This run uses the ASAP7 PDK with modified .lib files. The gates' delay, capacitance and power values were changed, so the results differ from those of the original ASAP7. The other PDK files (.lef, .gds, wire RC) are unchanged.

**src/rtl/sched_pkg.sv**
```systemverilog
`default_nettype none
// ============================================================================
//  Module   : sched_pkg
//  Purpose  : Shared types for the data channel scheduler: FSM state
//             encoding, control packet layout and the "no node" id.
//  Ports    : none (package)
//  Revision : 1.0  initial release
// ============================================================================
package sched_pkg;

  typedef enum logic [1:0] {
    IDLE  = 2'd0,
    GRANT = 2'd1,
    XFER  = 2'd2,
    DONE  = 2'd3
  } sched_state_t;

  // Control and data words share this layout: {node, len/payload}.
  typedef struct packed {
    logic [15:0] node;
    logic [15:0] len;
  } ctrl_pkt_t;

  localparam logic [15:0] NODE_NONE = 16'd0;

endpackage
`default_nettype wire

```
**src/rtl/rr_arbiter.sv**
```systemverilog
`default_nettype none
// ============================================================================
//  Module   : rr_arbiter
//  Purpose  : Combinational round-robin pick over the pending request bits.
//             Returns the first pending node strictly after ptr, wrapping
//             to node 1; nodes above max_node are never chosen.
//  Ports    : pending  [MAX_NODES:1] request bits, one per node id
//             ptr      last granted node id
//             max_node runtime node count
//             winner   chosen node id (0 when none)
//             found    a winner exists
//  Revision : 1.0  initial release
// ============================================================================
module rr_arbiter #(
  parameter int MAX_NODES = 4,
  parameter int NODE_W    = 16
) (
  input  logic [MAX_NODES:1] pending,
  input  logic [NODE_W-1:0]  ptr,
  input  logic [NODE_W-1:0]  max_node,
  output logic [NODE_W-1:0]  winner,
  output logic               found
);

  // Two ascending passes give circular order starting after ptr: first the
  // ids above ptr, then the ids from 1 up to ptr. Skipping ids above
  // max_node makes the wrap effectively happen at max_node.
  always_comb begin
    winner = '0;
    found  = 1'b0;
    for (int i = 1; i <= MAX_NODES; i++) begin
      if (!found && pending[i] && (NODE_W'(i) > ptr) && (NODE_W'(i) <= max_node)) begin
        found  = 1'b1;
        winner = NODE_W'(i);
      end
    end
    for (int i = 1; i <= MAX_NODES; i++) begin
      if (!found && pending[i] && (NODE_W'(i) <= ptr) && (NODE_W'(i) <= max_node)) begin
        found  = 1'b1;
        winner = NODE_W'(i);
      end
    end
  end

endmodule
`default_nettype wire

```
**src/rtl/data_channel_scheduler.sv**
```systemverilog
`default_nettype none
// ============================================================================
//  Module   : data_channel_scheduler
//  Purpose  : Grants the shared data channel to one node at a time
//             (round-robin), tracks the granted transfer word by word and
//             releases the channel on completion or timeout.
//  Ports    : clk, rst            clock, synchronous active-high reset
//             max_node            runtime node count
//             control_rx_packet   request {node, len}; 0 = none
//             control_tx_packet   grant {node, len}, one cycle
//             data_rx_packet      data word {node, payload}
//             data_rx_node_id     current channel owner, 0 when free
//             busy                high in GRANT/XFER/DONE
//             xfer_done           pulse: all granted words received
//             timeout_err         pulse: transfer aborted
//             req_drop            pulse: request rejected
//  Revision : 1.0  initial release
// ============================================================================
module data_channel_scheduler
  import sched_pkg::*;
#(
  parameter int MAX_NODES   = 4,
  parameter int NODE_W      = 16,
  parameter int LEN_W       = 16,
  parameter int TIMEOUT_CYC = 64
) (
  input  logic              clk,
  input  logic              rst,
  input  logic [NODE_W-1:0] max_node,
  input  logic [31:0]       control_rx_packet,
  output logic [31:0]       control_tx_packet,
  input  logic [31:0]       data_rx_packet,
  output logic [NODE_W-1:0] data_rx_node_id,
  output logic              busy,
  output logic              xfer_done,
  output logic              timeout_err,
  output logic              req_drop
);

  localparam int                IDLE_W = $clog2(TIMEOUT_CYC + 1);
  localparam logic [NODE_W-1:0] MAX_ID = NODE_W'(MAX_NODES);

  // State
  sched_state_t      state_q, state_d;
  logic [MAX_NODES:1] pending_q, pending_d;
  logic [LEN_W-1:0]  len_tbl_q [1:MAX_NODES];
  logic [LEN_W-1:0]  len_tbl_d [1:MAX_NODES];
  logic [NODE_W-1:0] ptr_q, ptr_d;
  logic [NODE_W-1:0] cur_node_q, cur_node_d;
  logic [LEN_W-1:0]  remaining_q, remaining_d;
  logic [IDLE_W-1:0] idle_q, idle_d;

  // Registered outputs
  ctrl_pkt_t         tx_q, tx_d;
  logic [NODE_W-1:0] owner_q, owner_d;
  logic              busy_q, busy_d;
  logic              done_q, done_d;
  logic              to_q, to_d;
  logic              drop_q, drop_d;

  // Combinational helpers
  ctrl_pkt_t          req, word;
  logic [NODE_W-1:0]  winner;
  logic               found;
  logic [LEN_W-1:0]   winner_len;
  logic               grant_now;
  logic [MAX_NODES:1] req_onehot, clr_mask, pending_eff;
  logic               req_in_range, req_accept;
  logic               word_valid;
  logic [IDLE_W-1:0]  idle_inc;

  assign req  = ctrl_pkt_t'(control_rx_packet);
  assign word = ctrl_pkt_t'(data_rx_packet);

  rr_arbiter #(
    .MAX_NODES (MAX_NODES),
    .NODE_W    (NODE_W)
  ) u_arb (
    .pending  (pending_q),
    .ptr      (ptr_q),
    .max_node (max_node),
    .winner   (winner),
    .found    (found)
  );

  // Transfer FSM and output staging
  always_comb begin
    state_d     = state_q;
    cur_node_d  = cur_node_q;
    remaining_d = remaining_q;
    idle_d      = idle_q;
    ptr_d       = ptr_q;
    tx_d        = '0;
    owner_d     = NODE_NONE;
    busy_d      = 1'b0;
    done_d      = 1'b0;
    to_d        = 1'b0;
    grant_now   = 1'b0;
    winner_len  = '0;
    word_valid  = 1'b0;
    idle_inc    = idle_q + IDLE_W'(1);

    for (int i = 1; i <= MAX_NODES; i++) begin
      if (winner == NODE_W'(i)) winner_len = len_tbl_q[i];
    end

    case (state_q)
      IDLE: begin
        if (found) begin
          grant_now   = 1'b1;
          state_d     = GRANT;
          cur_node_d  = winner;
          remaining_d = winner_len;
          ptr_d       = winner;
          idle_d      = '0;
          tx_d        = '{node: winner, len: winner_len};
          owner_d     = winner;
          busy_d      = 1'b1;
        end
      end
      GRANT: begin
        state_d = XFER;
        owner_d = cur_node_q;
        busy_d  = 1'b1;
      end
      XFER: begin
        // remaining never reaches 0 here in practice; the guard keeps the
        // counter from wrapping if it ever did.
        word_valid = (word.node == cur_node_q) && (remaining_q != '0);
        if (word_valid) begin
          remaining_d = remaining_q - LEN_W'(1);
          idle_d      = '0;
          busy_d      = 1'b1;
          if (remaining_q == LEN_W'(1)) begin
            state_d = DONE;
            done_d  = 1'b1;
          end else begin
            owner_d = cur_node_q;
          end
        end else begin
          idle_d = idle_inc;
          if (idle_inc == IDLE_W'(TIMEOUT_CYC)) begin
            state_d = IDLE;
            to_d    = 1'b1;
          end else begin
            owner_d = cur_node_q;
            busy_d  = 1'b1;
          end
        end
      end
      DONE: begin
        state_d = IDLE;
      end
      default: begin
        state_d = IDLE;
      end
    endcase
  end

  // Request table. The pending check uses the table after this cycle's
  // grant clear, so the winner re-requesting on the grant edge is accepted
  // and its bit stays set.
  always_comb begin
    req_in_range = (req.node != NODE_NONE) && (req.node <= max_node) && (req.node <= MAX_ID);
    for (int i = 1; i <= MAX_NODES; i++) begin
      req_onehot[i] = (req.node == NODE_W'(i));
      clr_mask[i]   = grant_now && (winner == NODE_W'(i));
    end
    pending_eff = pending_q & ~clr_mask;
    req_accept  = req_in_range && (req.len != '0) && ((pending_eff & req_onehot) == '0);
    drop_d      = (control_rx_packet != 32'd0) && !req_accept;
    pending_d   = pending_eff | (req_accept ? req_onehot : '0);
    for (int i = 1; i <= MAX_NODES; i++) begin
      len_tbl_d[i] = (req_accept && req_onehot[i]) ? req.len : len_tbl_q[i];
    end
  end

  always_ff @(posedge clk) begin
    if (rst) begin
      state_q     <= IDLE;
      pending_q   <= '0;
      ptr_q       <= MAX_ID;
      cur_node_q  <= NODE_NONE;
      remaining_q <= '0;
      idle_q      <= '0;
      tx_q        <= '0;
      owner_q     <= NODE_NONE;
      busy_q      <= 1'b0;
      done_q      <= 1'b0;
      to_q        <= 1'b0;
      drop_q      <= 1'b0;
      for (int i = 1; i <= MAX_NODES; i++) len_tbl_q[i] <= '0;
    end else begin
      state_q     <= state_d;
      pending_q   <= pending_d;
      ptr_q       <= ptr_d;
      cur_node_q  <= cur_node_d;
      remaining_q <= remaining_d;
      idle_q      <= idle_d;
      tx_q        <= tx_d;
      owner_q     <= owner_d;
      busy_q      <= busy_d;
      done_q      <= done_d;
      to_q        <= to_d;
      drop_q      <= drop_d;
      for (int i = 1; i <= MAX_NODES; i++) len_tbl_q[i] <= len_tbl_d[i];
    end
  end

  assign control_tx_packet = tx_q;
  assign data_rx_node_id   = owner_q;
  assign busy              = busy_q;
  assign xfer_done         = done_q;
  assign timeout_err       = to_q;
  assign req_drop          = drop_q;

endmodule
`default_nettype wire

```
**config.mk**
```make
export PLATFORM = asap7
export DESIGN_NAME = data_channel_scheduler
export DESIGN_NICKNAME = d
export VERILOG_FILES = /design/src/rtl/sched_pkg.sv /design/src/rtl/rr_arbiter.sv /design/src/rtl/data_channel_scheduler.sv
export SDC_FILE = /design/constraint.sdc
export NUM_CORES = 1
export LEC_CHECK = 0
export ABC_AREA = 1
export BUFFER_PORTS_ARGS = -buffer_cell BUFx2_ASAP7_75t_R
export CAP_MARGIN = 30
export CORE_UTILIZATION = 40
export CORNER = WC
export CTS_BUF_LIST = BUFx4_ASAP7_75t_R BUFx8_ASAP7_75t_R
export DETAILED_ROUTE_END_ITERATION = 8
export SYNTH_ARGS = -nofsm -noshare
export SYNTH_HDL_FRONTEND = slang
export SYNTH_SLANG_ARGS = --single-unit
export TNS_END_PERCENT = 20
export WC_NLDM_LIB_FILES = /design/modified/asap7sc7p5t_AO_RVT_SS_nldm_211120.lib /design/modified/asap7sc7p5t_INVBUF_RVT_SS_nldm_220122.lib /design/modified/asap7sc7p5t_OA_RVT_SS_nldm_211120.lib /design/modified/asap7sc7p5t_SIMPLE_RVT_SS_nldm_211120.lib /design/modified/asap7sc7p5t_SEQ_RVT_SS_nldm_220123.lib
```
**constraint.sdc**
```tcl
# times in ps, capacitances in fF
create_clock -name clk -period 546 [get_ports clk]
set_input_delay 54.6 -clock clk [delete_from_list [all_inputs] [get_ports clk]]
set_output_delay 54.6 -clock clk [all_outputs]
set_load 0.5 [all_outputs]
```
**asap7_excerpts/config.mk**
```make
# From asap7/config.mk (excerpt)
# The design's config.mk overrides what is set with ?=.
export DONT_USE_CELLS          = *x1p*_ASAP7* *xp*_ASAP7*
export DONT_USE_CELLS          += SDF* ICG*
export IO_PLACER_H             ?= M4
export IO_PLACER_V             ?= M5
export MIN_ROUTING_LAYER       ?= M2
export MIN_CLK_ROUTING_LAYER   ?= M4
export MAX_ROUTING_LAYER       ?= M7
```
**asap7_excerpts/tech.lef**
```lef
# From asap7/lef/asap7_tech_1x_201209.lef (excerpt)
LAYER M2
  TYPE ROUTING ;
  DIRECTION HORIZONTAL ;
  WIDTH 0.018 ;
  PITCH 0.045 0.036 ;
END M2
LAYER M3
  TYPE ROUTING ;
  DIRECTION VERTICAL ;
  PITCH 0.036 ;
  WIDTH 0.018 ;
END M3
LAYER M4
  TYPE ROUTING ;
  DIRECTION HORIZONTAL ;
  PITCH 0.048 ;
  WIDTH 0.024 ;
END M4
LAYER M5
  TYPE ROUTING ;
  DIRECTION VERTICAL ;
  PITCH 0.048 ;
  WIDTH 0.024 ;
END M5
LAYER M6
  TYPE ROUTING ;
  DIRECTION HORIZONTAL ;
  PITCH 0.064 ;
  WIDTH 0.032 ;
END M6
LAYER M7
  TYPE ROUTING ;
  DIRECTION VERTICAL ;
  PITCH 0.064 ;
  WIDTH 0.032 ;
  TYPE ROUTING ;
  DIRECTION VERTICAL ;
END M7
# From asap7/lef/asap7sc7p5t_28_R_1x_220121a.lef (excerpt)
SITE asap7sc7p5t
  CLASS CORE ;
  SIZE 0.054 BY 0.270 ;
END asap7sc7p5t
```
**asap7_excerpts/setRC.tcl**
```tcl
# From asap7/setRC.tcl (excerpt)
# Resistance in kohm and capacitance in fF, per um of wire. Final timing uses extracted values instead.
set_layer_rc -layer M2 -resistance 4.62311E-02 -capacitance 1.84542E-01
set_layer_rc -layer M3 -resistance 3.63251E-02 -capacitance 1.53955E-01
set_layer_rc -layer M4 -resistance 2.03083E-02 -capacitance 1.89434E-01
set_layer_rc -layer M5 -resistance 1.93005E-02 -capacitance 1.71593E-01
set_layer_rc -layer M6 -resistance 1.18619E-02 -capacitance 1.76146E-01
set_layer_rc -layer M7 -resistance 1.25311E-02 -capacitance 1.47030E-01
set_wire_rc -signal -resistance 3.23151E-02 -capacitance 1.73323E-01
set_wire_rc -clock -resistance 5.13971E-02 -capacitance 1.44549E-01
```
**asap7_excerpts/modified/cells.lib**
```liberty
/* modified .lib: these are not the original PDK's values */
/* Excerpt of the modified library that the flow read. It holds, for a selection of cell families,
   the type with the most total area after synthesis of run 1. It also covers part of the worst
   setup path after layout of run 1. Some of that path's arcs have their delay table, with only the
   index points near the path's slews and loads. Further tables are examples, with their first few
   index points only. Units and nominal conditions, the same in each file, are given once.
   Everything else is left out. */
/* /design/modified/asap7sc7p5t_AO_RVT_SS_nldm_211120.lib (modified) */
library (asap7sc7p5t_AO_RVT_SS_nldm_211120) {
  delay_model : table_lookup;
  capacitive_load_unit (1,ff);
  leakage_power_unit : "1pW";
  time_unit : "1ps";
  voltage_unit : "1V";
  input_threshold_pct_fall : 50;
  input_threshold_pct_rise : 50;
  nom_voltage : 0.63;
  output_threshold_pct_fall : 50;
  output_threshold_pct_rise : 50;
  slew_lower_threshold_pct_fall : 10;
  slew_lower_threshold_pct_rise : 10;
  slew_upper_threshold_pct_fall : 90;
  slew_upper_threshold_pct_rise : 90;
  lu_table_template (delay_template_7x7_x1) {
    variable_1 : input_net_transition;
    variable_2 : total_output_net_capacitance;
  }
  cell (AO21x1_ASAP7_75t_R) {
    area : 0.08748;
    leakage_power () {
      value : 1388.15;
    }
    pin (Y) {
      direction : output;
      function : "(A1 * A2) + (B)";
      timing () {
        related_pin : "A1";
        timing_sense : positive_unate;
        timing_type : combinational;
        cell_rise (delay_template_7x7_x1) {
          index_1 ("5, 10");
          index_2 ("0.72, 1.44, 2.88");
          values ( \
            "21.8321, 26.4778, 35.037", \
            "22.9493, 27.5977, 36.1557" \
          );
        }
      }
    }
    pin (A1) {
      direction : input;
      capacitance : 0.601972;
    }
    pin (A2) {
      direction : input;
      capacitance : 0.618055;
    }
    pin (B) {
      direction : input;
      capacitance : 0.619095;
    }
  }
}
/* /design/modified/asap7sc7p5t_INVBUF_RVT_SS_nldm_220122.lib (modified) */
library (asap7sc7p5t_INVBUF_RVT_SS_nldm_211120) {
  lu_table_template (delay_template_7x7_x1) {
    variable_1 : input_net_transition;
    variable_2 : total_output_net_capacitance;
  }
  power_lut_template (power_template_7x7_x1) {
    variable_1 : input_transition_time;
    variable_2 : total_output_net_capacitance;
  }
  cell (BUFx2_ASAP7_75t_R) {
    area : 0.0729;
    leakage_power () {
      value : 1980.2;
    }
    pin (Y) {
      direction : output;
      function : "A";
    }
    pin (A) {
      direction : input;
      capacitance : 0.552085;
    }
  }
  cell (BUFx3_ASAP7_75t_R) {
    area : 0.08748;
    pin (Y) {
      direction : output;
      function : "A";
      timing () {
        related_pin : "A";
        timing_sense : positive_unate;
        timing_type : combinational;
        cell_fall (delay_template_7x7_x1) {
          index_1 ("20, 40");
          index_2 ("1.44, 2.88");
          values ( \
            "32.4933, 36.1544", \
            "40.0023, 43.6356" \
          );
        }
      }
    }
    pin (A) {
      direction : input;
      capacitance : 0.640601;
    }
  }
  cell (INVx1_ASAP7_75t_R) {
    area : 0.04374;
    leakage_power () {
      value : 480.867;
    }
    pin (Y) {
      direction : output;
      function : "!A";
      internal_power () {
        related_pin : "A";
        rise_power (power_template_7x7_x1) {
          index_1 ("5, 10, 20");
          index_2 ("0.72, 1.44, 2.88");
          values ( \
            "0.0776615, 0.0788604, 0.0797127", \
            "0.0754415, 0.0771503, 0.078155", \
            "0.0728977, 0.0740791, 0.0753381" \
          );
        }
      }
    }
    pin (A) {
      direction : input;
      capacitance : 0.613492;
    }
  }
  cell (INVx2_ASAP7_75t_R) {
    area : 0.05832;
    pin (Y) {
      direction : output;
      function : "!A";
      timing () {
        related_pin : "A";
        timing_sense : negative_unate;
        timing_type : combinational;
        cell_fall (delay_template_7x7_x1) {
          index_1 ("20, 40");
          index_2 ("2.88, 5.76");
          values ( \
            "13.7726, 19.5252", \
            "18.7227, 25.8383" \
          );
        }
      }
    }
    pin (A) {
      direction : input;
      capacitance : 1.17592;
    }
  }
}
/* /design/modified/asap7sc7p5t_OA_RVT_SS_nldm_211120.lib (modified) */
library (asap7sc7p5t_OA_RVT_SS_nldm_211120) {
  lu_table_template (delay_template_7x7_x1) {
    variable_1 : input_net_transition;
    variable_2 : total_output_net_capacitance;
  }
  cell (OAI22x1_ASAP7_75t_R) {
    area : 0.1458;
    leakage_power () {
      value : 1734.57;
    }
    pin (Y) {
      direction : output;
      function : "(!A1 * !A2) + (!B1 * !B2)";
      timing () {
        related_pin : "A1";
        timing_sense : negative_unate;
        timing_type : combinational;
        cell_rise (delay_template_7x7_x1) {
          index_1 ("5, 10");
          index_2 ("0.72, 1.44");
          values ( \
            "19.144, 25.0683", \
            "20.6273, 26.6161" \
          );
        }
      }
    }
    pin (A1) {
      direction : input;
      capacitance : 1.01596;
    }
    pin (A2) {
      direction : input;
      capacitance : 1.15853;
    }
    pin (B1) {
      direction : input;
      capacitance : 0.927179;
    }
    pin (B2) {
      direction : input;
      capacitance : 1.06962;
    }
  }
}
/* /design/modified/asap7sc7p5t_SIMPLE_RVT_SS_nldm_211120.lib (modified) */
library (asap7sc7p5t_SIMPLE_RVT_SS_nldm_211120) {
  lu_table_template (delay_template_7x7_x1) {
    variable_1 : input_net_transition;
    variable_2 : total_output_net_capacitance;
  }
  power_lut_template (power_template_7x7_x1) {
    variable_1 : input_transition_time;
    variable_2 : total_output_net_capacitance;
  }
  cell (AND2x2_ASAP7_75t_R) {
    area : 0.08748;
    leakage_power () {
      value : 1490.58;
    }
    pin (Y) {
      direction : output;
      function : "(A * B)";
      timing () {
        related_pin : "A";
        timing_sense : positive_unate;
        timing_type : combinational;
        cell_rise (delay_template_7x7_x1) {
          index_1 ("5, 10, 20");
          index_2 ("1.44, 2.88");
          values ( \
            "32.0147, 38.434", \
            "33.628, 40.0441", \
            "36.5918, 42.9879" \
          );
        }
      }
    }
    pin (A) {
      direction : input;
      capacitance : 0.496721;
    }
    pin (B) {
      direction : input;
      capacitance : 0.544331;
    }
  }
  cell (MAJx2_ASAP7_75t_R) {
    area : 0.13122;
    leakage_power () {
      value : 1614.39;
    }
    pin (Y) {
      direction : output;
      function : "(A * B) + (A * C) + (B * C)";
      timing () {
        related_pin : "A";
        timing_sense : positive_unate;
        timing_type : combinational;
        cell_rise (delay_template_7x7_x1) {
          index_1 ("5, 10");
          index_2 ("1.44, 2.88");
          values ( \
            "24.0996, 28.5756", \
            "25.2589, 29.7225" \
          );
        }
      }
    }
    pin (A) {
      direction : input;
      capacitance : 0.516968;
    }
    pin (B) {
      direction : input;
      capacitance : 0.972994;
    }
    pin (C) {
      direction : input;
      capacitance : 0.820838;
    }
  }
  cell (NAND2x1_ASAP7_75t_R) {
    area : 0.08748;
    pin (Y) {
      direction : output;
      function : "(!A) + (!B)";
      timing () {
        related_pin : "B";
        timing_sense : negative_unate;
        timing_type : combinational;
        cell_rise (delay_template_7x7_x1) {
          index_1 ("10, 20, 40, 80");
          index_2 ("1.44, 2.88");
          values ( \
            "13.0502, 19.5704", \
            "15.4006, 21.9882", \
            "20.2775, 27.0635", \
            "27.1254, 36.3116" \
          );
        }
      }
    }
    pin (A) {
      direction : input;
      capacitance : 0.73067;
    }
    pin (B) {
      direction : input;
      capacitance : 0.730311;
    }
  }
  cell (NAND3x1_ASAP7_75t_R) {
    area : 0.16038;
    leakage_power () {
      value : 1164.37;
    }
    pin (Y) {
      direction : output;
      function : "(!A) + (!B) + (!C)";
      internal_power () {
        related_pin : "C";
        rise_power (power_template_7x7_x1) {
          index_1 ("5, 10");
          index_2 ("0.72, 1.44, 2.88");
          values ( \
            "0.432545, 0.432953, 0.433275", \
            "0.42866, 0.429, 0.429813" \
          );
        }
      }
    }
    pin (A) {
      direction : input;
      capacitance : 0.952187;
    }
    pin (B) {
      direction : input;
      capacitance : 0.925177;
    }
    pin (C) {
      direction : input;
      capacitance : 0.884231;
    }
  }
  cell (NOR2x1_ASAP7_75t_R) {
    area : 0.08748;
    leakage_power () {
      value : 1176.7;
    }
    pin (Y) {
      direction : output;
      function : "(!A * !B)";
    }
    pin (A) {
      direction : input;
      capacitance : 1.10004;
    }
    pin (B) {
      direction : input;
      capacitance : 1.11812;
    }
  }
  cell (NOR2x2_ASAP7_75t_R) {
    area : 0.1458;
    pin (Y) {
      direction : output;
      function : "(!A * !B)";
      timing () {
        related_pin : "A";
        timing_sense : negative_unate;
        timing_type : combinational;
        cell_rise (delay_template_7x7_x1) {
          index_1 ("10, 20");
          index_2 ("2.88, 5.76");
          values ( \
            "16.5014, 24.0953", \
            "18.8004, 26.4231" \
          );
        }
      }
    }
    pin (A) {
      direction : input;
      capacitance : 2.11785;
    }
    pin (B) {
      direction : input;
      capacitance : 2.25485;
    }
  }
  cell (OR2x2_ASAP7_75t_R) {
    area : 0.08748;
    leakage_power () {
      value : 1256.16;
    }
    pin (Y) {
      direction : output;
      function : "(A) + (B)";
    }
    pin (A) {
      direction : input;
      capacitance : 0.539259;
    }
    pin (B) {
      direction : input;
      capacitance : 0.554976;
    }
  }
  cell (OR3x1_ASAP7_75t_R) {
    area : 0.08748;
    pin (Y) {
      direction : output;
      function : "(A) + (B) + (C)";
      timing () {
        related_pin : "A";
        timing_sense : positive_unate;
        timing_type : combinational;
        cell_rise (delay_template_7x7_x1) {
          index_1 ("20, 40");
          index_2 ("1.44, 2.88, 5.76");
          values ( \
            "21.1329, 27.8163, 41.1465", \
            "25.0372, 31.8437, 45.1961" \
          );
        }
      }
    }
    pin (A) {
      direction : input;
      capacitance : 0.626064;
    }
    pin (B) {
      direction : input;
      capacitance : 0.582429;
    }
    pin (C) {
      direction : input;
      capacitance : 0.583023;
    }
  }
  cell (TIELOx1_ASAP7_75t_R) {
    area : 0.04374;
    leakage_power () {
      value : 2.12721;
    }
    pin (L) {
      direction : output;
      function : "0";
    }
  }
  cell (XOR2x2_ASAP7_75t_R) {
    area : 0.16038;
    leakage_power () {
      value : 3258.61;
    }
    pin (Y) {
      direction : output;
      function : "(A * !B) + (!A * B)";
      timing () {
        related_pin : "A";
        timing_sense : positive_unate;
        timing_type : combinational;
        when : "!B";
        cell_rise (delay_template_7x7_x1) {
          index_1 ("5, 10");
          index_2 ("1.44, 2.88");
          values ( \
            "32.7206, 38.7684", \
            "34.1634, 40.1983" \
          );
        }
      }
    }
    pin (A) {
      direction : input;
      capacitance : 0.813365;
    }
    pin (B) {
      direction : input;
      capacitance : 0.86511;
    }
  }
}
/* /design/modified/asap7sc7p5t_SEQ_RVT_SS_nldm_220123.lib (modified) */
library (asap7sc7p5t_SEQ_RVT_SS_nldm_220123) {
  lu_table_template (delay_template_7x7) {
    variable_1 : input_net_transition;
    variable_2 : total_output_net_capacitance;
  }
  power_lut_template (passive_power_template_7x1) {
    variable_1 : input_transition_time;
  }
  cell (DFFHQNx1_ASAP7_75t_R) {
    area : 0.2916;
    leakage_power () {
      value : 2392.66;
    }
    pin (QN) {
      direction : output;
      function : "IQN";
      timing () {
        related_pin : "CLK";
        timing_sense : non_unate;
        timing_type : rising_edge;
        cell_fall (delay_template_7x7) {
          index_1 ("10, 20, 40");
          index_2 ("1.44, 2.88");
          values ( \
            "94.0815, 109.66", \
            "98.3879, 113.955", \
            "106.513, 122.083" \
          );
        }
      }
    }
    pin (CLK) {
      direction : input;
      capacitance : 0.384109;
      internal_power () {
        when : "(!D * !QN)";
        fall_power (passive_power_template_7x1) {
          index_1 ("5, 10");
          values ( \
            "0.410685, 0.408771" \
          );
        }
      }
    }
    pin (D) {
      direction : input;
      capacitance : 0.451264;
    }
    ff (IQN,IQNN) {
      clocked_on : "CLK";
      next_state : "!D";
    }
  }
}
```
Results with the modified .lib:
== Cells and area after synthesis of run 1, for the excerpt's cell types ==
Instances and area
  DFFHQNx1: number 123, area of all instances 35.867 µm²
  NAND3x1: number 160, area of all instances 25.661 µm²
  NAND2x1: number 184, area of all instances 16.096 µm²
  INVx1: number 170, area of all instances 7.436 µm²
  AO21x1: number 71, area of all instances 6.211 µm²
  BUFx2: number 53, area of all instances 3.864 µm²
  NOR2x1: number 41, area of all instances 3.587 µm²
  INVx2: number 55, area of all instances 3.208 µm²
  OR2x2: number 25, area of all instances 2.187 µm²
  XOR2x2: number 12, area of all instances 1.925 µm²
  OAI22x1: number 12, area of all instances 1.750 µm²
  OR3x1: number 18, area of all instances 1.575 µm²
  AND2x2: number 9, area of all instances 0.787 µm²
  MAJx2: number 5, area of all instances 0.656 µm²
  NOR2x2: number 3, area of all instances 0.437 µm²
  BUFx3: number 1, area of all instances 0.087 µm²
  TIELOx1: number 1, area of all instances 0.044 µm²
  other types (16): number 99, area of all instances 13.472 µm²
  total: number 1042, area of all instances 124.849 µm²

== Cell delays on the worst setup path of the routed design of run 1 ==
Loads are pin plus wire capacitance. Wire resistance can move a delay away from a plain table lookup.
Start of the path
  path type: reg-to-reg
  clock arrival at the launching flip-flop: 131.5 ps
Arcs
  DFFHQNx1: arc CLK->QN, transitions rise->fall, wire delay to the input 0.0 ps, input slew 24.5 ps, fanout 3, load capacitance 2.17 fF, cell delay 108.0 ps
  INVx1: arc A->Y, transitions fall->rise, wire delay to the input 0.2 ps, input slew 57.7 ps, fanout 3, load capacitance 2.04 fF, cell delay 29.3 ps
  OR3x1: arc A->Y, transitions rise->rise, wire delay to the input 0.1 ps, input slew 36.3 ps, fanout 3, load capacitance 3.39 fF, cell delay 33.1 ps
  NOR2x1: arc B->Y, transitions rise->fall, wire delay to the input 0.6 ps, input slew 39.6 ps, fanout 1, load capacitance 0.77 fF, cell delay 17.1 ps
  NAND2x1: arc B->Y, transitions fall->rise, wire delay to the input 0.1 ps, input slew 20.0 ps, fanout 2, load capacitance 2.08 fF, cell delay 18.3 ps
  NAND2x2: arc A->Y, transitions rise->fall, wire delay to the input 0.1 ps, input slew 28.5 ps, fanout 2, load capacitance 1.91 fF, cell delay 11.9 ps
  INVx2: arc A->Y, transitions fall->rise, wire delay to the input 0.1 ps, input slew 11.1 ps, fanout 1, load capacitance 1.98 fF, cell delay 10.7 ps
  NAND3x2: arc A->Y, transitions rise->fall, wire delay to the input 0.1 ps, input slew 14.4 ps, fanout 3, load capacitance 3.88 fF, cell delay 12.6 ps
  NOR2x2: arc A->Y, transitions fall->rise, wire delay to the input 0.5 ps, input slew 19.3 ps, fanout 3, load capacitance 3.29 fF, cell delay 19.6 ps
  NAND3x1: arc A->Y, transitions rise->fall, wire delay to the input 0.3 ps, input slew 26.5 ps, fanout 3, load capacitance 2.67 fF, cell delay 17.2 ps
  NAND2x1: arc B->Y, transitions fall->rise, wire delay to the input 0.1 ps, input slew 23.6 ps, fanout 2, load capacitance 1.85 fF, cell delay 18.1 ps
  INVx2: arc A->Y, transitions rise->fall, wire delay to the input 0.1 ps, input slew 26.6 ps, fanout 6, load capacitance 5.59 fF, cell delay 20.9 ps
  NAND3x1: arc C->Y, transitions fall->rise, wire delay to the input 0.7 ps, input slew 27.9 ps, fanout 2, load capacitance 1.65 fF, cell delay 24.1 ps
  NAND3x1: arc B->Y, transitions rise->fall, wire delay to the input 0.2 ps, input slew 29.8 ps, fanout 1, load capacitance 1.42 fF, cell delay 14.6 ps
  NAND2x2: arc A->Y, transitions fall->rise, wire delay to the input 0.1 ps, input slew 22.1 ps, fanout 2, load capacitance 3.98 fF, cell delay 20.2 ps
  NOR2x2: arc A->Y, transitions rise->fall, wire delay to the input 0.2 ps, input slew 27.3 ps, fanout 7, load capacitance 6.09 fF, cell delay 25.6 ps
  BUFx3: arc A->Y, transitions fall->fall, wire delay to the input 1.1 ps, input slew 33.8 ps, fanout 1, load capacitance 2.65 fF, cell delay 40.6 ps
  BUFx12f: arc A->Y, transitions fall->fall, wire delay to the input 0.4 ps, input slew 18.4 ps, fanout 9, load capacitance 11.46 fF, cell delay 32.3 ps
  NAND3x1: arc A->Y, transitions fall->rise, wire delay to the input 5.0 ps, input slew 25.9 ps, fanout 1, load capacitance 1.00 fF, cell delay 16.0 ps
  NAND3x1: arc B->Y, transitions rise->fall, wire delay to the input 0.1 ps, input slew 40.1 ps, fanout 1, load capacitance 0.84 fF, cell delay 14.0 ps
  INVx1: arc A->Y, transitions fall->rise, wire delay to the input 0.1 ps, input slew 19.0 ps, fanout 1, load capacitance 0.56 fF, cell delay 11.3 ps
At the end point
  data arrival time: 657.2 ps
  data required time: 651.4 ps
  path slack: -5.8 ps

Results with the modified .lib:
==> metrics.md, run 1 <==
| Metric | Value |
|---|---|
| Outcome | `complete, but fails checks` |
| Failing checks | `setup timing` |
| Fill cells | `1631` |
| Grt peak-use layer | `M2` |
| Vias in the first global route | `7881` |
| Setup violators final | `46` |
| Pwr dens | `2914 nW/um2` |
| Core Rows | `65` |
| FF+latch count, synth | `123` |
| Slew HR | `0.4573` |
| Final HPWL DP | `1717 um` |
| H-tree depth | `4` |
| Critical path peak fanout | `9` |
| Crit path kind | `flip-flop to flip-flop` |
| Tcrit/Tclk final | `1.011` |
| VDD IR max | `1.560 mV` |
| Wire per inst | `1.836 um` |
| Top FF cell, synth | `DFFHQNx1` |
| Starting Density | `0.4041` |
| Most frequent cell after synthesis | `NAND2x1` |
| WL final | `2436 um` |
| Clk_skew | `10.35 ps` |
| Largest family of logic cells by synthesized area | `simple AND/OR/NAND/NOR gates` |
| Core area | `309.0 um2` |
| RePlAce Congestion | `0.5452` |
| Root buf cell | `BUFx4` |
| Antenna diodes | `0` |
| Fmax | `1812 MHz` |
| XOR/XNOR Fraction of Synth Area | `0.01927` |
| Layout Nets | `1269` |
| Area of the die | `386.8 um2` |
| Yosys warns | `3` |
| Initial DRC Count | `156` |
| Endpoint class of the critical path | `flip-flop` |
| TritonCTS clock tree | `done` |
| Port Buffers | `91` |
| Gr usage total | `0.07609` |
| Ys async rst share | `0` |
| Leak Pwr | `1565 nW` |
| Post-route ant nets | `0` |
| Synth top cells by count | `NAND2x1 (184), INVx1 (170), NAND3x1 (160)` |
| Fin crit period | `551.8 ps` |
| CP max stage delay | `108 ps` |
| Overall Power | `414.4 uW` |
| Vias/cell | `6.318` |
| TritonRoute pass-1 iters | `3` |
| Fin. max-slew vios | `0` |
| Avg Inst Size Synth | `0.1198 um2` |
| WP data required | `651 ps` |
| Die X | `19.67 um` |
| First-pass GRT wire length | `3749 um` |
| M2 Use GR | `0.1733` |
| Post-synth top area share | `0.2873` |
| Critical-path cell with the highest stage delay | `DFFHQNx1` |
| M4 GRT Util | `0.01951` |
| Compound-Gate Fraction of Synth Area | `0.1102` |
| DRC | `0` |
| Clock-pin slew on the worst setup and hold paths | `25 ps` |
| Longest Clk Path Bufs | `2` |
| M3 Use GR | `0.1534` |
| Cell Count, Final, Fillers Out | `1327` |
| Post-synthesis adder-cell area fraction | `0.005255` |
| Yosys cell types | `33` |
| Worst-path cell chain | `INVx1 > OR3x1 > NOR2x1 > NAND2x1 > NAND2x2 > INVx2 > NAND3x2 > NOR2x2 > NAND3x1 > NAND2x1 > INVx2 > NAND3x1 > NAND3x1 > NAND2x2 > NOR2x2 > BUFx3 > BUFx12f > NAND3x1 > NAND3x1 > INVx1` |
| Setup TNS | `-155.3 ps` |
| CP most frequent cell | `NAND3x1` |
| Hold Path Class | `primary input to flip-flop` |
| Area growth, synth to finish | `13.90%` |
| Largest net degree at the start of global routing | `40` |
| Overflow after GRT | `0` |
| Cell Area, Synth | `124.8 um2` |
| CTS Buf Count | `17` |
| Setup ws final | `-5.799 ps` |
| Io pins | `134` |
| Startpoint types | `flip-flop` |
| WP data arrival | `657 ps` |
| Simple-Gate Fraction of Synth Area | `0.4428` |
| Post-synthesis cell count | `1042` |
| CTS Sinks | `123` |
| Seq/Total Area, Yosys | `0.2873` |
| Via count | `8384` |
| Slew at the pin closest to its max-slew limit | `173.7 ps` |
| Final hold violations | `0` |
| Die H | `19.67 um` |
| Worst skew pair latency | `132 ps` |
| RSZ-0062 raised after global routing | `true` |
| Placed Cells | `1260` |
| Max-cap violations | `0` |
| Synth top area cells | `DFFHQNx1 (29%), NAND3x1 (21%), NAND2x1 (13%)` |
| Share of layout cells above drive strength 1 | `0.2707` |
| Yosys top cell by area | `DFFHQNx1` |
==> metal layers <==
layer / vias up / wire, um
M7: - / 0
M6: 0 / 0
M5: 0 / 101
M4: 102 / 138
M3: 284 / 1186
M2: 4515 / 1009
M1: 3483 / -
==> per-stage QoR <==
| stage | utilization | setup WS, ps | cell area (um2) | hold WS (ps) |
|---|---|---|---|---|
| 2_1_floorplan | - | -18.66 | 125.9 | 83.35 |
| 3_3_place_gp | 0.4324 | 2.184 | 133.6 | 94.69 |
| 3_5_place_dp | 0.4324 | 0.6806 | 133.6 | 95.32 |
| 4_1_cts | 0.4503 | -0.1890 | 139.1 | 3.696 |
| 5_1_grt | 0.4603 | -27.77 | 142.2 | 0.5243 |
| 6_report | 0.4603 | -5.799 | 142.2 | 8.740 |
==> timing repair <==
action | CTS | global route
setup buffers | 0 | 14
hold buffers | 19 | 0
endpoints found under the hold margin | 71 | 0
pin swaps | 0 | 7
gates resized for setup | 2 | 20
endpoints found under the setup margin | 11 | 84
gates cloned | 0 | 5
==> layout make-up <==
cell class / count / area, um2 / share of cell area
clock buffer: 22 / 3.558 / 0.02502
clock inverter: 7 / 0.4957 / 0.003486
inverter: 226 / 10.77 / 0.07577
multi-input combinational: 630 / 72.96 / 0.5131
sequential: 123 / 35.87 / 0.2522
tap: 130 / 3.791 / 0.02666
tie: 26 / 1.137 / 0.007998
timing repair buffer: 163 / 13.62 / 0.09577
==> critical path, delay by kind of cell, from the launching register on <==
family | cells | cell delay [ps]
AND/OR/NAND/NOR | 14 | 262
flip-flops | 1 | 108
buffers and inverters | 6 | 145
==> cells by family (layout without fill, tap and decap cells) <==
family | after synthesis | count (layout)
DFF | 123 | 123
AOI/OAI and AO/OA | 133 | 133
xor gates and xnor gates | 15 | 15
and+or+nand+nor | 475 | 477
buffers and inverters | 290 | 418
adders and majority gates | 5 | 5
other | 1 | 26
==> power breakdown <==
part           switching, mW  internal [mW]  total (mW)
Clock                 0.0750          0.114       0.189
Combinational         0.0184         0.0140      0.0337
Sequential         0.0000265          0.191       0.191
Total                 0.0935          0.319       0.414
==> worst paths after layout <==
check	cells past startpoint	slack [ps]	endpoint	startpoint
worst max register to register	20	-6	len_tbl_q[0][42]$_SDFFE_PP0P_	cur_node_q[1]$_SDFFE_PP0P_
worst min register to register	3	97	len_tbl_q[0][62]$_SDFFE_PP0P_	len_tbl_q[0][62]$_SDFFE_PP0P_
worst max-delay path	20	-6	len_tbl_q[0][42]$_SDFFE_PP0P_	cur_node_q[1]$_SDFFE_PP0P_
worst min-delay path	6	9	len_tbl_q[0][24]$_SDFFE_PP0P_	control_rx_packet[8]
==> registers in the layout, summed over array words and instances (netlist names) <==
signal and cells:
len_tbl_q 64, cur_node_q 3, xfer_done 1, timeout_err 1
data_rx_node_id 3, remaining_q 16, idle_q 7, pending_q 4
state_q 2, control_tx_packet 19, req_drop 1, ptr_q 1
busy 1
==> layout by cell type, fill, tap and decap left out, types with 26 or more instances in the layout <==
cell / n
AO21x1: 71
AOI21x1: 34
BUFx2: 137
DFFHQNx1: 123
INVx1: 168
INVx2: 57
NAND2x1: 184
NAND3x1: 158
NOR2x1: 41
TIELOx1: 26
No activity file was read; power rests on OpenSTA's default activity.
==> run 2: changes to the inputs <==
--- a/config.mk
+++ b/config.mk
@@ -12,8 +12,11 @@
 export CORNER = WC
 export CTS_BUF_LIST = BUFx4_ASAP7_75t_R BUFx8_ASAP7_75t_R
 export DETAILED_ROUTE_END_ITERATION = 8
+export RECOVER_POWER = 25
 export SYNTH_ARGS = -nofsm -noshare
 export SYNTH_HDL_FRONTEND = slang
+export SYNTH_HIERARCHICAL = 1
+export SYNTH_MINIMUM_KEEP_SIZE = 0
 export SYNTH_SLANG_ARGS = --single-unit
 export TNS_END_PERCENT = 20
 export WC_NLDM_LIB_FILES = /design/modified/asap7sc7p5t_AO_RVT_SS_nldm_211120.lib /design/modified/asap7sc7p5t_INVBUF_RVT_SS_nldm_220122.lib /design/modified/asap7sc7p5t_OA_RVT_SS_nldm_211120.lib /design/modified/asap7sc7p5t_SIMPLE_RVT_SS_nldm_211120.lib /design/modified/asap7sc7p5t_SEQ_RVT_SS_nldm_220123.lib
Results with the modified .lib:
==> run 2 against run 1 <==
  * The run still ends with setup timing unresolved
  * Sequential cell count up 39
  * Clock skew up 3.5 ps
  * Combinational power rose by 64%
  * Synthesized cell count grew 36%
  * Wire length increased by 31%
  * Register-to-register slack worse by 65 ps
==> metrics.md, run 2 <==
| Metric | Value |
|---|---|
| Tcrit/Tclk final | `1.130 (was 1.011)` |
| Fin crit period | `616.8 ps (was 551.8 ps)` |
| Synth top area cells | `DFFHQNx1 (28%), NAND2x1 (16%), NOR2x1 (9.1%) (was DFFHQNx1 (29%), NAND3x1 (21%), NAND2x1 (13%))` |
| Hold WS | `12.29 ps (was 8.740 ps)` |
| Fin. max-slew vios | `0 (unchanged)` |
| CP max stage delay | `104 ps (was 108 ps)` |
| Area growth, synth to finish | `16.83% (was 13.90%)` |
| Yosys top cell by area | `DFFHQNx1 (unchanged)` |
| Vias in the first global route | `10409 (was 7881)` |
| Wire per inst | `1.766 um (was 1.836 um)` |
| Worst-path cell chain | `INVx1 > NOR2x1 > NAND2x1 > NOR2x2 > NAND2x1 > INVx1 > NAND3x1 > NAND2x1 > NOR2x2 > NAND3x1 > NAND2x2 > NOR2x2 > NAND3x1 > NOR2x1 > NAND3x1 > NAND3x1 > NAND3x1 > NOR2x2 > NAND3x2 > BUFx12f > NOR2x1 > NOR2x2 (was INVx1 > OR3x1 > NOR2x1 > NAND2x1 > NAND2x2 > INVx2 > NAND3x2 > NOR2x2 > NAND3x1 > NAND2x1 > INVx2 > NAND3x1 > NAND3x1 > NAND2x2 > NOR2x2 > BUFx3 > BUFx12f > NAND3x1 > NAND3x1 > INVx1)` |
| Yosys warns | `34 (was 3)` |
| Most flop-heavy register | `len_tbl_q (unchanged)` |
| Port Buffers | `117 (was 91)` |
| Leak Pwr | `2499 nW (was 1565 nW)` |
| Die X | `22.53 um (was 19.67 um)` |
| Reg power frac | `0.487 (was 0.462)` |
| Setup ws final | `-70.79 ps (was -5.799 ps)` |
| Yosys cell types | `33 (unchanged)` |
| TritonCTS clock tree | `done (unchanged)` |
| Final HPWL DP | `2622 um (was 1717 um)` |
| Die H | `22.53 um (was 19.67 um)` |
| Reg area | `47.24 um2 (was 35.87 um2)` |
| Most frequent cell after synthesis | `NAND2x1 (unchanged)` |
| RePlAce Congestion | `0.5461 (was 0.5452)` |
| Startpoint types | `flip-flop (unchanged)` |
| Slew HR | `0.3907 (was 0.4573)` |
| WP data required | `660 ps (was 651 ps)` |
| Final hold violations | `0 (unchanged)` |
| Clock-pin slew on the worst setup and hold paths | `33 ps (was 25 ps)` |
| Antenna diodes | `0 (unchanged)` |
| Root buf cell | `BUFx4 (unchanged)` |
| Crit path kind | `flip-flop to flip-flop (unchanged)` |
| Post-route ant nets | `0 (unchanged)` |
| VDD IR max | `1.299 mV (was 1.560 mV)` |
| Share of layout cells above drive strength 1 | `0.3530 (was 0.2707)` |
| Fill cells | `2175 (was 1631)` |
| Buf/Inv on CP | `3 (was 6)` |
| Post-route cell area | `197.0 um2 (was 142.2 um2)` |
| Post-synth top area share | `0.2801 (was 0.2873)` |
| Cell Area, Synth | `168.6 um2 (was 124.8 um2)` |
| WL final | `3201 um (was 2436 um)` |
| Gate power share | `0.107 (was 0.081)` |
| Starting Density | `0.4069 (was 0.4041)` |
| Sw Share | `0.2694 (was 0.2256)` |
| WP data arrival | `731 ps (was 657 ps)` |
| Largest net degree at the start of global routing | `28 (was 40)` |
| Internal | `374.6 uW (was 319.3 uW)` |
| CP most frequent cell | `NAND3x1 (unchanged)` |
| FF+latch count, synth | `162 (was 123)` |
| Via count | `10911 (was 8384)` |
| Vias/cell | `6.018 (was 6.318)` |
| Clk pwr share | `0.406 (was 0.457)` |
| Critical path peak fanout | `10 (was 9)` |
| Seq/Total Area, Yosys | `0.2801 (was 0.2873)` |
| Top FF cell, synth | `DFFHQNx1 (unchanged)` |
| Most common cell after layout, fill and taps aside | `NAND2x1 (unchanged)` |
| Endpoint class of the critical path | `flip-flop (unchanged)` |
| Slew at the pin closest to its max-slew limit | `195.0 ps (was 173.7 ps)` |
| Layout Nets | `1733 (was 1269)` |
| Clk_skew | `13.87 ps (was 10.35 ps)` |
| Cell Count, Final, Fillers Out | `1813 (was 1327)` |
| Critical-path cell with the highest stage delay | `DFFHQNx1 (unchanged)` |
| Worst skew pair latency | `144 ps (was 132 ps)` |
| Core area | `414.4 um2 (was 309.0 um2)` |
| Io pins | `134 (unchanged)` |
| TritonRoute pass-1 iters | `3 (unchanged)` |
| Largest register FFs | `64 (unchanged)` |
| Commonest cells after routing, fill and taps aside | `NAND2x1 (284), BUFx2 (232), INVx1 (222), DFFHQNx1 (162), NOR2x1 (156) (was NAND2x1 (184), INVx1 (168), NAND3x1 (158), BUFx2 (137), DFFHQNx1 (123))` |
| Fmax | `1621 MHz (was 1812 MHz)` |
| Ys async rst share | `0 (unchanged)` |
| Top delay family on crit path | `simple AND/OR/NAND/NOR gates (unchanged)` |
| Hold Path Class | `primary input to flip-flop (unchanged)` |
| First-pass GRT wire length | `5135 um (was 3749 um)` |
| H-tree depth | `4 (unchanged)` |
| Pwr dens | `2620 nW/um2 (was 2914 nW/um2)` |
| Overflow after GRT | `0 (unchanged)` |
| Synth top cells by count | `NAND2x1 (299), INVx1 (230), NOR2x1 (175) (was NAND2x1 (184), INVx1 (170), NAND3x1 (160))` |
| DRC | `0 (unchanged)` |
| Failing checks | `setup timing (unchanged)` |
| Avg Inst Size Synth | `0.1191 um2 (was 0.1198 um2)` |
| Placed Cells | `1741 (was 1260)` |
| Setup violators final | `106 (was 46)` |
| RSZ-0062 raised after global routing | `true (unchanged)` |
| Layout Utilization | `0.4754 (was 0.4603)` |
| Multi-input logic area | `105.6 um2 (was 72.96 um2)` |
| CTS Sinks | `162 (was 123)` |
| Post-synthesis cell count | `1416 (was 1042)` |
| Sw Pwr | `139.1 uW (was 93.46 uW)` |
| Initial DRC Count | `120 (was 156)` |
| Area of the die | `507.7 um2 (was 386.8 um2)` |
| Max-cap violations | `0 (unchanged)` |
| Gr usage total | `0.07910 (was 0.07609)` |
| CTS Buf Count | `17 (unchanged)` |
| Core Rows | `75 (was 65)` |
| Longest Clk Path Bufs | `2 (unchanged)` |
| Placed Area | `186.3 um2 (was 133.6 um2)` |
| Outcome | `complete, but fails checks (unchanged)` |
[run 2: cell types whose count changed in the layout (fill, tap and decap cells not counted), sizes merged, moves of 15 or more]
cell | previous run | this run
AO21 | 71 | 28
NAND2 | 187 | 366
OR3 | 18 | 36
NAND3 | 168 | 86
BUF | 185 | 297
AOI21 | 34 | 49
OA21 | 3 | 25
NOR2 | 44 | 244
DFFHQN | 123 | 162
INV | 233 | 250
AOI22 | 0 | 17
[run 2: cell families (layout without fill, tap and decap cells)]
kind of cell    Yosys count  in the layout  synth area share
flops                   162            162            0.2801
buf+inv                 312            547            0.1072
simple gates            781            781            0.4979
fa+ha+maj                 7              7          0.005447
xor+xnor                 26             26           0.02473
other cells               1             13         0.0002594
compound gates          127            127           0.08430
[run 2: worst paths after layout]
| check | from | endpoint | slack [ps] | cells after the start |
|---|---|---|---|---|
| max | ptr_q[15]$_SDFFE_PP0P_ | len_tbl_q[0][37]$_SDFFE_PP0P_ | -71 | 22 |
| min | control_rx_packet[20] | req_drop$_SDFF_PP0_ | 12 | 7 |
| max reg2reg | ptr_q[15]$_SDFFE_PP0P_ | len_tbl_q[0][37]$_SDFFE_PP0P_ | -71 | 22 |
| min reg2reg | idle_q[6]$_SDFFE_PP0P_ | idle_q[6]$_SDFFE_PP0P_ | 95 | 2 |
[run 2: through the flow]
stage               power (mW)  TNS (ps)  setup slack, ps
floorplan               0.2996     -4357           -51.96
global placement        0.3120     -4155           -52.71
detailed placement      0.3122     -4766           -62.51
CTS                     0.5203     -4759           -64.40
global route            0.5319     -8236           -92.59
finish                  0.5161     -5757           -70.79
[run 2: final cells by class]
class                   count  share of cell area
flip-flops and latches    162              0.2398
clock buffers              17             0.01473
tie cells                  13            0.002886
well taps                 150             0.02220
clock inverters            14            0.006809
repair buffers            280              0.1237
inverters                 236             0.05395
multi-input cells         941              0.5359
[run 2: what timing repair did]
action,CTS,global route
hold buffers,36,0
resized for setup,42,23
hold endpoints to repair,66,0
setup endpoints to repair,108,111
pin swaps,11,15
setup buffers,1,4
[run 2: power groups by stage]
| stage | combinational (mW) | sequential (mW) | clock [mW] |
|---|---|---|---|
| floorplan | 0.0386 | 0.261 | 0 |
| global placement | 0.0510 | 0.261 | 0 |
| detailed placement | 0.0512 | 0.261 | 0 |
| CTS | 0.0554 | 0.251 | 0.214 |
| global route | 0.0584 | 0.251 | 0.223 |
| finish | 0.0553 | 0.251 | 0.210 |
[run 2: per-layer routing]
metal	share of wire	vias to the layer above	track usage	routed length, um
M7	0	-	0	0
M1	-	4710	-	-
M3	0.46	318	0.1501	1471
M2	0.46	5799	0.1956	1468
M4	0.056	84	0.02152	178
M6	0	0	0	0
M5	0.026	0	0.01876	82
[run 2: worst reg2reg max path, stage by stage, from the launching register on]
cell and delay, ps:
DFFHQNx1 104, INVx1 25, NOR2x1 15, NAND2x1 20
NOR2x2 27, NAND2x1 17, INVx1 11, NAND3x1 23
NAND2x1 18, NOR2x2 21, NAND3x1 15, NAND2x2 21
NOR2x2 20, NAND3x1 20, NOR2x1 17, NAND3x1 22
NAND3x1 13, NAND3x1 19, NOR2x2 32, NAND3x2 44
BUFx12f 46, NOR2x1 22, NOR2x2 14
==> run 3: changes to the inputs <==
--- a/config.mk
+++ b/config.mk
@@ -13,6 +13,7 @@
 export CTS_BUF_LIST = BUFx4_ASAP7_75t_R BUFx8_ASAP7_75t_R
 export DETAILED_ROUTE_END_ITERATION = 8
 export RECOVER_POWER = 25
+export SETUP_SLACK_MARGIN = 10.0
 export SYNTH_ARGS = -nofsm -noshare
 export SYNTH_HDL_FRONTEND = slang
 export SYNTH_HIERARCHICAL = 1
Results with the modified .lib:
==> run 3 against run 2 <==
  * The flow still finishes with violations (setup timing)
  * Global-route usage unchanged
  * Sequential cell count stayed put
  * First-iteration DRC count increased by 10%
  * Register-to-register slack about the same
  * Power barely moved
  * Critical path depth did not move
  * Clock-buffer cell count did not move
  * Worst setup slack got worse by 0.091 ps
  * Utilization is 0.13 points higher
  * Maximum frequency barely moved
  * Critical path type unchanged
  * Critical endpoint unchanged
  * Highest routed layer unchanged
==> metrics.md, run 3 (synthesized netlist as in run 2, its figures left out) <==
| Metric | Value |
|---|---|
| Outcome | `complete, but fails checks (unchanged)` |
| Failing checks | `setup timing (unchanged)` |
| Gr usage total | `0.07910 (unchanged)` |
| Post-route ant nets | `0 (unchanged)` |
| Worst-path cell chain | `INVx1 > NOR2x1 > NAND2x1 > NOR2x2 > NAND2x1 > INVx1 > NAND3x1 > NAND2x1 > NOR2x2 > NAND3x1 > NAND2x2 > NOR2x2 > NAND3x1 > NOR2x1 > NAND3x1 > NAND3x1 > NAND3x1 > NOR2x2 > NAND3x2 > BUFx12f > NOR2x1 > NOR2x2 (unchanged)` |
| Fin. max-slew vios | `0 (unchanged)` |
| Share of layout cells above drive strength 1 | `0.3560 (was 0.3530)` |
| Setup TNS | `-5824 ps (was -5757 ps)` |
| WP data required | `660 ps (about the same)` |
| Gate power share | `0.107 (about the same)` |
| Critical-path cell with the highest stage delay | `DFFHQNx1 (unchanged)` |
| Antenna diodes | `0 (unchanged)` |
| Longest Clk Path Bufs | `2 (unchanged)` |
| Sw Share | `0.2692 (was 0.2694)` |
| Largest register FFs | `64 (unchanged)` |
| CTS Sinks | `162 (unchanged)` |
| Slew at the pin closest to its max-slew limit | `196.3 ps (was 195.0 ps)` |
| Vias/cell | `6.019 (was 6.018)` |
| Worst skew pair latency | `144 ps (about the same)` |
| VDD IR max | `1.299 mV (about the same)` |
| Cell Count, Final, Fillers Out | `1813 (unchanged)` |
| Fmax | `1621 MHz (about the same)` |
| M2 wire length | `1475 um (was 1468 um)` |
| Die X | `22.53 um (unchanged)` |
| Core area | `414.4 um2 (unchanged)` |
| DRC | `0 (unchanged)` |
| Routed wl M3 | `1474 um (was 1471 um)` |
| Via count | `10913 (was 10911)` |
| Vias in the first global route | `10409 (unchanged)` |
| Endpoint class of the critical path | `flip-flop (unchanged)` |
| CTS Buf Count | `17 (unchanged)` |
| Overflow after GRT | `0 (unchanged)` |
| Most flop-heavy register | `len_tbl_q (unchanged)` |
| CP most frequent cell | `NAND3x1 (unchanged)` |
| Tcrit/Tclk final | `1.130 (about the same)` |
| Root buf cell | `BUFx4 (unchanged)` |
| RSZ-0062 raised after global routing | `true (unchanged)` |
| Wire per inst | `1.769 um (was 1.766 um)` |
| Setup violators final | `106 (unchanged)` |
| Io pins | `134 (unchanged)` |
| Detail Route M4 WL | `176 um (was 178 um)` |
| Layout Nets | `1733 (unchanged)` |
| Initial DRC Count | `132 (was 120)` |
| First-pass GRT wire length | `5135 um (unchanged)` |
| Starting Density | `0.4069 (unchanged)` |
| Area of the die | `507.7 um2 (unchanged)` |
| WL final | `3208 um (was 3201 um)` |
| TritonCTS clock tree | `done (unchanged)` |
| CP max stage delay | `104 ps (about the same)` |
| Fin crit period | `616.9 ps (was 616.8 ps)` |
| Core Rows | `75 (unchanged)` |
| Pwr dens | `2612 nW/um2 (was 2620 nW/um2)` |
| Setup ws final | `-70.88 ps (was -70.79 ps)` |
| RePlAce Congestion | `0.5461 (unchanged)` |
| Hold WS | `12.25 ps (was 12.29 ps)` |
| Critical path peak fanout | `10 (unchanged)` |
| Max-cap violations | `0 (unchanged)` |
| Final hold violations | `0 (unchanged)` |
| Startpoint types | `flip-flop (unchanged)` |
| Sw Pwr | `138.9 uW (was 139.1 uW)` |
| Area growth, synth to finish | `17.15% (was 16.83%)` |
| Crit path kind | `flip-flop to flip-flop (unchanged)` |
| Commonest cells after routing, fill and taps aside | `NAND2x1 (281), BUFx2 (232), INVx1 (222), DFFHQNx1 (162), NOR2x1 (154) (was NAND2x1 (284), BUFx2 (232), INVx1 (222), DFFHQNx1 (162), NOR2x1 (156))` |
| Clk_skew | `13.80 ps (was 13.87 ps)` |
| Leak Pwr | `2518 nW (was 2499 nW)` |
| Placed Cells | `1741 (unchanged)` |
| Port Buffers | `117 (unchanged)` |
| Internal | `374.6 uW (about the same)` |
| H-tree depth | `4 (unchanged)` |
| Largest net degree at the start of global routing | `28 (unchanged)` |
| Clk pwr share | `0.406 (about the same)` |
| Die H | `22.53 um (unchanged)` |
| WP data arrival | `731 ps (about the same)` |
| Slew HR | `0.3867 (was 0.3907)` |
| Reg power frac | `0.487 (about the same)` |
| Most common cell after layout, fill and taps aside | `NAND2x1 (unchanged)` |
| Hold Path Class | `primary input to flip-flop (unchanged)` |
| Final HPWL DP | `2622 um (unchanged)` |
| Clock-pin slew on the worst setup and hold paths | `33 ps (about the same)` |
| TritonRoute pass-1 iters | `3 (unchanged)` |
==> run 3: cell count changes in the layout (fill, tap and decap cells not counted) <==
cell / change
NOR2x2: +2
BUFx6f: -1
NAND2x1: -3
BUFx12f: +2
NAND2x2: +3
NOR2x1: -2
BUFx4f: -1
==> run 3: final cells by class <==
| cell class | instances | area (um2) |
|---|---|---|
| clock inverter | 14 | 1.341 |
| sequential | 162 | 47.24 |
| timing repair buffer | 280 | 24.64 |
| tie | 13 | 0.5686 |
| tap | 150 | 4.374 |
| clock buffer | 17 | 2.901 |
| fill | 2171 | 216.9 |
| multi-input combinational | 941 | 105.9 |
| inverter | 236 | 10.63 |
==> run 3: metrics by stage <==
step,area (um2),power (mW),util,worst slack [ps]
finish,197.6,0.5160,0.4767,-70.88
global route,197.6,0.5320,0.4767,-92.59
CTS,195.4,0.5203,0.4716,-64.40
detailed placement,186.3,0.3122,0.4495,-62.51
global placement,186.3,0.3120,0.4495,-52.71
floorplan,170.0,0.2996,-,-51.96
==> run 3: routing by layer <==
| metal | vias up | part of all wire | track usage |
|---|---|---|---|
| M3 | 326 | 0.46 | 0.1501 |
| M2 | 5793 | 0.46 | 0.1956 |
| M5 | 0 | 0.026 | 0.01876 |
| M1 | 4710 | - | - |
| M4 | 84 | 0.055 | 0.02152 |
| M7 | - | 0 | 0 |
| M6 | 0 | 0 | 0 |
==> run 3: worst paths after layout <==
path                               start                             to  slack (ps)  cells after the start
setup / recovery  ptr_q[15]$_SDFFE_PP0P_  len_tbl_q[0][37]$_SDFFE_PP0P_         -71                     22
hold / removal     control_rx_packet[20]            req_drop$_SDFF_PP0_          12                      7
setup reg to reg  ptr_q[15]$_SDFFE_PP0P_  len_tbl_q[0][37]$_SDFFE_PP0P_         -71                     22
hold reg to reg   idle_q[6]$_SDFFE_PP0P_         idle_q[6]$_SDFFE_PP0P_          95                      2
==> run 3: worst max-delay path: cells and delay by family, from the launching register on <==
kind | cells | cell delay (ps)
and+or+nand+nor | 19 | 395
DFF | 1 | 104
buffers and inverters | 3 | 82
==> run 3: power groups by stage <==
stage	Combinational [mW]	Sequential (mW)	Clock [mW]
2_1_floorplan	0.0386	0.261	0
5_1_grt	0.0585	0.251	0.223
6_report	0.0554	0.251	0.209
3_5_place_dp	0.0512	0.261	0
3_3_place_gp	0.0510	0.261	0
4_1_cts	0.0554	0.251	0.214
==> run 3: timing repair <==
item                       4_1_cts  5_1_grt
setup endpoints to repair      108      125
hold endpoints to repair        66        0
pin swaps                       11       16
setup buffers                    1        4
hold buffers                    36        0
gates resized for setup         42       31
